## config.mk

```make
export PLATFORM = ihp-sg13g2
export DESIGN_NAME = serial_subtractor
export DESIGN_NICKNAME = d
export VERILOG_FILES = /design/src/rtl/serial_sub_pkg.sv /design/src/rtl/full_subtractor_bit.sv /design/src/rtl/serial_subtractor.sv
export SDC_FILE = /design/constraint.sdc
export NUM_CORES = 1
export LEC_CHECK = 0
export ABC_CLOCK_PERIOD_IN_PS = 2000
export BUFFER_PORTS_ARGS = -buffer_cell sg13g2_buf_4
export CORE_ASPECT_RATIO = 0.7
export CORE_MARGIN = 18
export CORE_UTILIZATION = 29
export DETAILED_ROUTE_END_ITERATION = 12
export HOLD_SLACK_MARGIN = 0.1
export SYNTH_ARGS = -nofsm -noshare
export SYNTH_HDL_FRONTEND = slang
export SYNTH_SLANG_ARGS = --single-unit
```

## constraint.sdc

```tcl
create_clock -name clk -period 2 [get_ports clk]
set_input_delay 0.1 -clock clk [delete_from_list [all_inputs] [get_ports clk]]
set_output_delay 0.1 -clock clk [all_outputs]
set_load 0.1 [all_outputs]
```

## src/rtl/serial_sub_pkg.sv

```systemverilog
// Shared types and helpers for the bit-serial subtractor.
// Holds the controller state encoding and the counter-width helper.
package serial_sub_pkg;

    typedef enum logic [1:0] {
        IDLE = 2'd0,
        RUN  = 2'd1,
        DONE = 2'd2
    } sub_state_t;

    // Bits needed to count bit positions 0..width-1.
    function automatic int clog2_w(input int width);
        return $clog2(width);
    endfunction

endpackage

```

## src/rtl/full_subtractor_bit.sv

```systemverilog
// One-bit full-subtractor cell: d = a - b - bin, with borrow out.
// Combinational counterpart of the adder's full-adder cell.
module full_subtractor_bit (
    input  logic a,
    input  logic b,
    input  logic bin,
    output logic d,
    output logic bout
);

    assign d    = a ^ b ^ bin;
    assign bout = (~a & b) | (~a & bin) | (b & bin);

endmodule

```

## src/rtl/serial_subtractor.sv

```systemverilog
// Bit-serial subtractor: D = A - B - Bin over WIDTH cycles, LSB first,
// one full-subtractor cell plus a registered borrow, behind start/done.
module serial_subtractor
    import serial_sub_pkg::*;
#(
    parameter int WIDTH = 4
) (
    input  logic             clk,
    input  logic             rst,
    input  logic             start,
    input  logic [WIDTH-1:0] A,
    input  logic [WIDTH-1:0] B,
    input  logic             Bin,
    output logic             busy,
    output logic             done,
    output logic [WIDTH-1:0] D,
    output logic             Bout
);

    localparam int            CW   = clog2_w(WIDTH);
    localparam logic [CW-1:0] LAST = CW'(WIDTH - 1);

    sub_state_t       state;
    sub_state_t       state_next;
    logic [CW-1:0]    cnt;
    logic [WIDTH-1:0] a_sr;
    logic [WIDTH-1:0] b_sr;
    logic [WIDTH-1:0] res_sr;
    logic [WIDTH-1:0] res_next;
    logic             borrow;
    logic             cell_d;
    logic             cell_bout;
    logic             last_bit;

    full_subtractor_bit u_cell (
        .a    (a_sr[0]),
        .b    (b_sr[0]),
        .bin  (borrow),
        .d    (cell_d),
        .bout (cell_bout)
    );

    assign last_bit = (cnt == LAST);
    assign res_next = {cell_d, res_sr[WIDTH-1:1]};

    always_comb begin
        // NOTE: default assigned first so no path leaves state_next unassigned (no latch).
        state_next = state;
        case (state)
            IDLE:    if (start) state_next = RUN;
            RUN:     if (last_bit) state_next = DONE;
            DONE:    state_next = IDLE;
            default: state_next = IDLE;
        endcase
    end

    always_ff @(posedge clk) begin
        // NOTE: non-blocking assignments so every register samples pre-edge values.
        if (rst) state <= IDLE;
        else     state <= state_next;
    end

    // busy/done are decoded from the next state so they are true flop outputs
    // that line up exactly with RUN and DONE.
    always_ff @(posedge clk) begin
        if (rst) begin
            cnt    <= '0;
            a_sr   <= '0;
            b_sr   <= '0;
            res_sr <= '0;
            borrow <= 1'b0;
            D      <= '0;
            Bout   <= 1'b0;
            busy   <= 1'b0;
            done   <= 1'b0;
        end else begin
            busy <= (state_next == RUN);
            done <= (state_next == DONE);
            case (state)
                IDLE: begin
                    if (start) begin
                        a_sr   <= A;
                        b_sr   <= B;
                        borrow <= Bin;
                        res_sr <= '0;
                        cnt    <= '0;
                    end
                end
                RUN: begin
                    a_sr   <= a_sr >> 1;
                    b_sr   <= b_sr >> 1;
                    borrow <= cell_bout;
                    res_sr <= res_next;
                    cnt    <= cnt + CW'(1);
                    if (last_bit) begin
                        D    <= res_next;
                        Bout <= cell_bout;
                    end
                end
                default: ;
            endcase
        end
    end

endmodule
```

==> qor.csv, run 1 <==
metric,value,unit
outcome,completed,
Final WS setup,1.030,ns
endpoints failing hold,0,
Crit Path Class,flop to flop,
"Distinct cells, synth",24,
std cell rows,17,
crit-path max FO,8,
most frequent cells in the layout,"23 x buf_4, 22 x nor2_1, 21 x dfrbpq_1, 21 x tiehi, 12 x inv_1",
Peak VDD IR,0.002014,V
critical path arrival,1.03,ns
share of layout cells above drive strength 1,0.1605,
H-tree Lvls,2,
vias in the first global route,874,
Place WS,1.060,ns
Die W,131.5,um
Period minus WS final,0.9702,ns
1st-iter DRT viols,26,
Pwr Total,872.5,uW
Vert. Die Dim,102.8,um
DR DRC count,0,
Synth Warn #,1,
hold crit path type,input pin to flop,
post_cts resized,0,
n_taps,0,
Num CTS Buffers,5,
Nets,173,
"most common cell after layout, fill and taps aside",buf_4,
clk slew on worst S/H paths,0.04,ns
pin count of the biggest net entering global routing,9,
register area share after synthesis,0.5560,
RSZ-0062 raised after global routing,no,
Overflow after GRT,0,
Clk Tree Root Cell,buf_4,
effective utilization at floorplan,0.3030,
max-fanout violation count,0,
synthesized instance count,112,
CTS tree,done,
RePlAce Congestion,0.4484,
Routed WL per cell,19.58,um
vias per cell,5.185,
Worst slew margin,0.8813,
antenna cells,0,
core footprint,6107,um^2
Max Clk Rate,1.031,GHz
first-pass GRT wire length,5.212,mm
Clock Skew,0.002812,ns
Pwr Density,365.7,nW/um^2
routed wire length,3.172,mm
CP Launch Type,flop,
Synth Register Bits,21,
Worst Tran Pin Value,0.2978,ns
ANT nets after route,0,
Crit. End Element,flop,
TNS Setup,0,ns
Post-DP HPWL,2.471,mm
fin crit share,0.4851,
Crit path required time,2.06,ns
port bufs,18,
Clock Path Buffers,2,
syn avg cell area,16.52,um^2
mapped cell area,1851,um^2
maxcap violations,0,
endpoints failing setup,0,
top-level I/O count,19,
final cell utilization of the core,0.3907,
initial antenna violation count,0,
LEAKAGE,0.2427,uW
clk sink count,21,
Die ar.,13520,um^2
total track usage,0.03660,
Vias,840,
Clock Latency Late Sink,0.19,ns
"Area growth, synth to finish",28.92,%
Pre-antenna DRT Iters,4,
Final Max Tran Viols,0,
-- kinds of logic after synthesis --
family / count (synthesis) / synth area share
DFF: 21 / 0.5560
xor gates and xnor gates: 2 / 0.01569
buffers and inverters: 15 / 0.06864
other: 1 / 0.003922
and+or+nand+nor: 44 / 0.1932
AOI/OAI and AO/OA: 29 / 0.1626
-- final timing paths --
kind / from / endpoint / slack, ns / cells past startpoint
setup / recovery: state[0] / D[0] / 1.03 / 4
hold / removal: B[3] / b_sr[3] / 0.11 / 3
setup reg to reg: state[0] / D[0] / 1.03 / 4
hold reg to reg: D[2] / D[2] / 0.31 / 2
-- per-layer routing --
layer | global-route usage | vias to the layer above | wire (um)
Metal5 | 0 | - | 0
Metal4 | 0 | 0 | 16
Metal3 | 0.05887 | 6 | 1351
Metal2 | 0.09191 | 365 | 1804
Metal1 | - | 469 | -
-- cells in the mapped netlist --
master / number / area [um^2]
nor2_1: 22 / 159.7
dfrbpq_1: 21 / 1029
a22oi_1: 10 / 108.5
inv_1: 9 / 48.99
o21ai_1: 9 / 81.65
nand2_1: 8 / 58.06
a21oi_1: 6 / 54.43
nand2b_1: 4 / 36.29
a221oi_1: 2 / 29.03
and3_1: 2 / 25.40
buf_1: 2 / 14.52
buf_8: 2 / 47.17
nor2b_1: 2 / 18.14
nor3_1: 2 / 18.14
xnor2_1: 2 / 29.03
a21o_1: 1 / 12.70
a21oi_2: 1 / 14.52
and2_1: 1 / 9.072
buf_2: 1 / 9.072
inv_2: 1 / 7.258
nand3_1: 1 / 9.072
nor2b_2: 1 / 12.70
nor4_1: 1 / 10.89
tiehi: 1 / 7.258
-- power breakdown --
part	internal (uW)	switching (uW)	total (uW)
logic	37.3	42.6	79.9
clock network	96.5	95.8	193
registers	590	10.3	600
total	724	149	873
-- metrics by stage --
stage          instance area [um^2]  hold slack (ns)  cells
6_report                       2386           0.1114    162
3_5_place_dp                   2215           0.2735    149
5_1_grt                        2386           0.1032    162
3_3_place_gp                   2215           0.2724    149
4_1_cts                        2386           0.1083    162
2_1_floorplan                  1996           0.1527    132
-- critical path: stages (launching register included) --
cell	delay, ns
dfrbpq_1	0.26
nor2b_2	0.20
and3_1	0.23
nand2_1	0.08
a21oi_1	0.07
-- state kept, by name, summed over array words and instances, names as in the netlist --
name / count
done: 1
cnt: 2
Bout: 1
borrow: 1
b_sr: 4
res_sr: 3
a_sr: 4
D: 4
state: 1
-- repair_timing --
item / 4_1_cts / 5_1_grt
endpoints found under the hold margin: 8 / 0
hold buffers: 5 / 0
setup buffers: 0 / 0
setup endpoints to repair: 0 / 0
-- cell type report --
class                           count  area [um^2]
Tie cell                           21        152.4
Fill cell                         389         3721
Timing Repair Buffer               27        372.0
Clock buffer                        5        72.58
Multi-Input combinational cell     75        687.7
Clock inverter                      3        16.33
Sequential cell                    21         1029
Inverter                           10        56.25
No activity file was read; power rests on OpenSTA's default activity.
==> inputs of run 2 (changes only) <==
ABC_AREA = 1   (was unset)
ABC_CLOCK_PERIOD_IN_PS = 840   (was 2000)
clock period = 0.84 ns   (was 2 ns; I/O delays follow)
==> qor.csv, run 2 <==
metric,value,unit,change
Clock Latency Late Sink,0.19,ns,about the same
post-synth top area cell,dfrbpq_1,,
worst r2r dst,b_sr[0],,
Routed WL per cell,18.88,um,-3.6%
Fill cells,350,,-10%
clk sink count,21,,unchanged
R2R depth,4,,unchanged
share of layout cells above drive strength 1,0.2389,,+0.07840
Nets,191,,+10%
Crit path required time,0.90,ns,-1.16 ns
mapped cell area,1740,um^2,-6.0%
flip-flop and latch area,1032,um^2,+0.35%
critical-path cell list,"o21ai_1, buf_4, a22oi_1, a21oi_1",,
fin crit share,0.9829,,+0.4978
RSZ-0062 raised after global routing,yes,,
max-fanout violation count,0,,unchanged
slowest library cell on the worst path,dfrbpq_2,,
top cell family by delay on the critical path,compound AO/OA/AOI/OAI gates,,
H-tree Lvls,2,,unchanged
ANT nets after route,0,,unchanged
TNS Setup,0,ns,unchanged
maxcap violations,0,,unchanged
1st-iter DRT viols,51,,+96%
Worst Tran Pin Value,0.2038,ns,-0.09399 ns
synthesized instance count,105,,-6.3%
"Distinct cells, synth",15,,-38%
most frequent cells in the layout,"25 x buf_4, 21 x tiehi, 19 x dfrbpq_1",,
core footprint,5574,um^2,-8.7%
Final Max Tran Viols,0,,unchanged
worst r2r src,state[0],,
largest stage delay on the critical path,0.20,ns,-0.06 ns
initial antenna violation count,0,,unchanged
Post-DP HPWL,2.648,mm,+7.2%
Period minus WS final,0.8256,ns,-0.1446 ns
LEAKAGE,0.1988,uW,-18%
crit-path max FO,8,,unchanged
CTS tree,done,,
Num CTS Buffers,5,,unchanged
Synth Flop Type,dfrbpq_1,,
Max Clk Rate,1.211,GHz,+18%
Vias,873,,+3.9%
clk slew on worst S/H paths,0.04,ns,about the same
total track usage,0.03835,,+0.001745
CP Launch Type,flop,,
"count leader, synth",dfrbpq_1,,
Crit. End Element,flop,,
Die ar.,12960,um^2,-4.1%
Synth Warn #,1,,unchanged
most instantiated cells after synthesis,"21 x dfrbpq_1, 14 x nand2_1, 13 x a21oi_1",,
area of the multi-input gates,616.9,um^2,-10%
vias in the first global route,904,,+3.4%
n_taps,0,,unchanged
Hold Path Sink,a_sr[3],,
Overflow after GRT,0,,unchanged
R2R Setup Slk,0.01,ns,-1.02 ns
Pwr Density,807.8,nW/um^2,+120%
top flop regs,"D (4), a_sr (4), b_sr (4)",,
DR DRC count,0,,unchanged
Vert. Die Dim,100.8,um,-2.0%
hold path start,start,,
pin count of the biggest net entering global routing,9,,unchanged
Worst slew margin,0.9187,,+0.03749
RePlAce Congestion,0.4855,,+8.3%
Die W,128.6,um,-2.2%
Peak VDD IR,0.006218,V,+210%
first-pass GRT wire length,5.472,mm,+5.0%
hold crit path type,input pin to flop,,
port bufs,18,,unchanged
Hold Crit Depth,4,,+1
outcome,completed,,
vias per cell,4.850,,-6.5%
"Area growth, synth to finish",48.90,%,
routed wire length,3.398,mm,+7.1%
Pre-antenna DRT Iters,4,,unchanged
Critical path buffers and inverters,1,,+1
syn avg cell area,16.57,um^2,+0.29%
top-level I/O count,19,,unchanged
endpoints failing hold,0,,unchanged
std cell rows,16,,-1
critical path arrival,0.89,ns,-0.14 ns
Pwr Total,2093,uW,+140%
Synth Register Bits,21,,unchanged
endpoints failing setup,0,,unchanged
effective utilization at floorplan,0.3122,,+0.009144
antenna cells,0,,unchanged
Clock Path Buffers,2,,unchanged
"most common cell after layout, fill and taps aside",buf_4,,
share of the synthesized area in the top cell type,0.5913,,+0.03535
register area share after synthesis,0.5913,,+0.03535
top post-synthesis cells by area,"dfrbpq_1 59%, a21oi_1 6.8%, nand2_1 5.8%",,
Crit Path Class,flop to flop,,
Clk Tree Root Cell,buf_4,,
Clock Skew,0.003791,ns,+0.0009789 ns
-- run 2: kinds of logic after synthesis --
group | count (synthesis) | synth area share
DFF | 21 | 0.5913
and+or+nand+nor | 35 | 0.1585
buffers and inverters | 15 | 0.05945
other | 1 | 0.004172
AOI/OAI and AO/OA | 33 | 0.1865
-- run 2: layout make-up --
| cell class | count | share of cell area |
|---|---|---|
| timing repair buffer | 49 | 0.2353 |
| clock buffer | 5 | 0.02801 |
| sequential | 21 | 0.3985 |
| multi-input combinational | 68 | 0.2381 |
| inverter | 13 | 0.03501 |
| tie | 21 | 0.05882 |
| clock inverter | 3 | 0.006303 |
-- run 2: metrics by stage --
stage	utilization	area, um^2	worst slack (ns)	std cells	hold WS (ns)
6_report	0.4648	2591	0.01440	180	0.1932
5_1_grt	0.4648	2591	-0.06425	180	0.2080
4_1_cts	0.4424	2466	0.004381	167	0.1573
3_5_place_dp	0.3971	2214	0.02533	149	0.2091
3_3_place_gp	0.3971	2214	0.03385	149	0.2051
2_1_floorplan	-	1891	-0.2110	125	0.09472
-- run 2: worst max-delay path by stage --
| stage | start | endpoint | slack, ns | cells past startpoint |
|---|---|---|---|---|
| 2_1_floorplan | state[0] | Bout | -0.21 | 7 |
| 3_3_place_gp | done | a_sr[1] | 0.03 | 6 |
| 3_5_place_dp | done | a_sr[1] | 0.03 | 6 |
| 4_1_cts | state[0] | res_sr[3] | 0.004 | 4 |
| 5_1_grt | state[0] | cnt[1] | -0.06 | 4 |
| 6_report | state[0] | b_sr[0] | 0.01 | 4 |
-- run 2: power breakdown --
group,internal (uW),switching (uW),total (uW)
Combinational,105,114,218
Clock,230,222,452
Sequential,1400,21.2,1420
Total,1740,357,2090
-- run 2: layer usage --
metal	share of wire	track usage	routed length (um)	up-vias
Metal2	0.51	0.08683	1721	369
Metal4	0.0077	0	26	0
Metal5	0	0	0	-
Metal1	-	-	-	498
Metal3	0.49	0.06793	1650	6
-- run 2: timing repair --
item / 4_1_cts / 5_1_grt
endpoints found under the setup margin: 0 / 19
endpoints found under the hold margin: 12 / 0
setup buffers: 0 / 13
resized for setup: 0 / 7
hold buffers: 10 / 0
-- run 2: worst min-delay path, cell delays in order --
cell     delay [ns]
buf_4          0.07
o21ai_1        0.12
a22oi_1        0.08
nor2_1         0.03
==> inputs of run 3 (changes only) <==
ABC_CLOCK_PERIOD_IN_PS = 800   (was 840)
GPL_TIMING_DRIVEN = 0   (was unset)
clock period = 0.8 ns   (was 0.84 ns; I/O delays follow)
==> qor.csv, run 3 (same netlist as run 2, synthesis figures left out) <==
metric,value,unit,change
H-tree Lvls,2,,unchanged
endpoints failing hold,0,,unchanged
worst r2r src,state[0],,
Final WS setup,-0.1248,ns,-0.1392 ns
top-level I/O count,19,,unchanged
Clock Skew,0.004419,ns,+0.0006284 ns
ANT nets after route,0,,unchanged
Fill cells,331,,-5.4%
clk slew on worst S/H paths,0.04,ns,about the same
endpoints failing setup,20,,+20
Die W,128.6,um,unchanged
CTS tree,done,,
Final Max Tran Viols,0,,unchanged
total track usage,0.04219,,+0.003843
Post-DP HPWL,2.693,mm,+1.7%
hold path start,start,,
Pwr Density,833.2,nW/um^2,+3.1%
fin crit share,1.156,,+0.1731
initial antenna violation count,0,,unchanged
Clock Latency Late Sink,0.19,ns,about the same
effective utilization at floorplan,0.3122,,unchanged
Worst slew margin,0.9333,,+0.01458
critical path arrival,0.99,ns,+0.10 ns
Crit path required time,0.86,ns,-0.04 ns
Clk Tree Root Cell,buf_4,,
Overflow after GRT,0,,unchanged
crit-path most repeated cell,buf_1,,
vias per cell,5.017,,+3.4%
LEAKAGE,0.1992,uW,+0.18%
DR DRC count,0,,unchanged
antenna cells,0,,unchanged
routed wire length,3.716,mm,+9.4%
Clock Path Buffers,2,,unchanged
Pre-antenna DRT Iters,4,,unchanged
Period minus WS final,0.9248,ns,+0.09918 ns
Vert. Die Dim,100.8,um,unchanged
pin count of the biggest net entering global routing,9,,unchanged
crit-path max FO,8,,unchanged
"most common cell after layout, fill and taps aside",buf_4,,
RePlAce Congestion,0.4867,,+0.25%
final cell utilization of the core,0.4805,,+0.01563
Crit. End Element,flop,,
clk sink count,21,,unchanged
hold crit path type,input pin to flop,,
slowest library cell on the worst path,dfrbpq_2,,
Vias,903,,+3.4%
port bufs,18,,unchanged
Routed WL per cell,20.64,um,+9.4%
most frequent cells in the layout,"23 x buf_4, 21 x tiehi, 19 x dfrbpq_1",,
1st-iter DRT viols,81,,+59%
largest stage delay on the critical path,0.20,ns,about the same
Nets,191,,unchanged
Die ar.,12960,um^2,unchanged
critical-path cell list,"buf_1, buf_1, o21ai_1, buf_2, buf_8, a22oi_1, a21oi_2",,
std cell rows,16,,unchanged
max-fanout violation count,0,,unchanged
maxcap violations,0,,unchanged
Worst Tran Pin Value,0.1672,ns,-0.03656 ns
outcome,finished with violations,,
n_taps,0,,unchanged
share of layout cells above drive strength 1,0.2889,,+0.05000
Non-Filler Instances,180,,unchanged
top flop regs,"D (4), a_sr (4), b_sr (4)",,
vias in the first global route,954,,+5.5%
cell count after placement,148,,-0.67%
core footprint,5574,um^2,unchanged
first-pass GRT wire length,5.968,mm,+9.1%
TNS Setup,-1.537,ns,-1.537 ns
RSZ-0062 raised after global routing,yes,,
CP Launch Point,state[0],,
failing checks,setup timing,,
Max Clk Rate,1.081,GHz,-11%
Num CTS Buffers,5,,unchanged
Place WS,-0.3071,ns,-0.3325 ns
CP Launch Type,flop,,
Crit Path Class,flop to flop,,
Peak VDD IR,0.004948,V,-20%
"Area growth, synth to finish",53.91,%,
[run 3: worst paths after layout]
path,endpoint,slack [ns],cells past startpoint
setup reg to reg,b_sr[0],-0.12,7
setup / recovery,b_sr[0],-0.12,7
hold / removal,borrow,0.16,4
hold reg to reg,cnt[1],0.29,2
[run 3: final cells by class]
cell class	instances	area [um^2]	share of cell area
Inverter	13	101.6	0.03794
Clock buffer	5	72.58	0.02710
Buffer	2	16.33	0.006098
Timing Repair Buffer	47	642.3	0.2398
Sequential cell	21	1032	0.3855
Multi-Input combinational cell	68	644.1	0.2405
Tie cell	21	152.4	0.05691
Clock inverter	3	16.33	0.006098
[run 3: per-layer routing]
metal   wire [um]  global-route usage  share of wire  up-vias
Metal5          0                   0              0        -
Metal4         76                   0          0.020        0
Metal3       1658             0.06962           0.45       14
Metal2       1980              0.1019           0.53      390
Metal1          -                   -              -      499
[run 3: critical path: cells and delay by family, from the launching register on]
family	cells	cell delay [ns]
flops	1	0.20
compound gates	3	0.25
buf+inv	4	0.35
[run 3: power by group]
group / internal (uW) / switching (uW)
Clock: 241 / 233
Combinational: 130 / 133
Sequential: 1470 / 22.6
[run 3: stage by stage]
stage | instance area (um^2) | total power [uW] | hold WS [ns]
2_1_floorplan | 1891 | 1610 | 0.09272
3_3_place_gp | 2152 | 1671 | 0.1816
3_5_place_dp | 2188 | 1682 | 0.1898
4_1_cts | 2618 | 2233 | 0.1573
5_1_grt | 2678 | 2320 | 0.1784
6_report | 2678 | 2231 | 0.1644
[run 3: repair_timing]
action                     in CTS  in global routing
setup buffers                  11                  3
hold endpoints to repair       11                  0
hold buffers                   11                  0
setup endpoints to repair      18                 20
gates resized for setup        16                  8
pin swaps                       4                  4
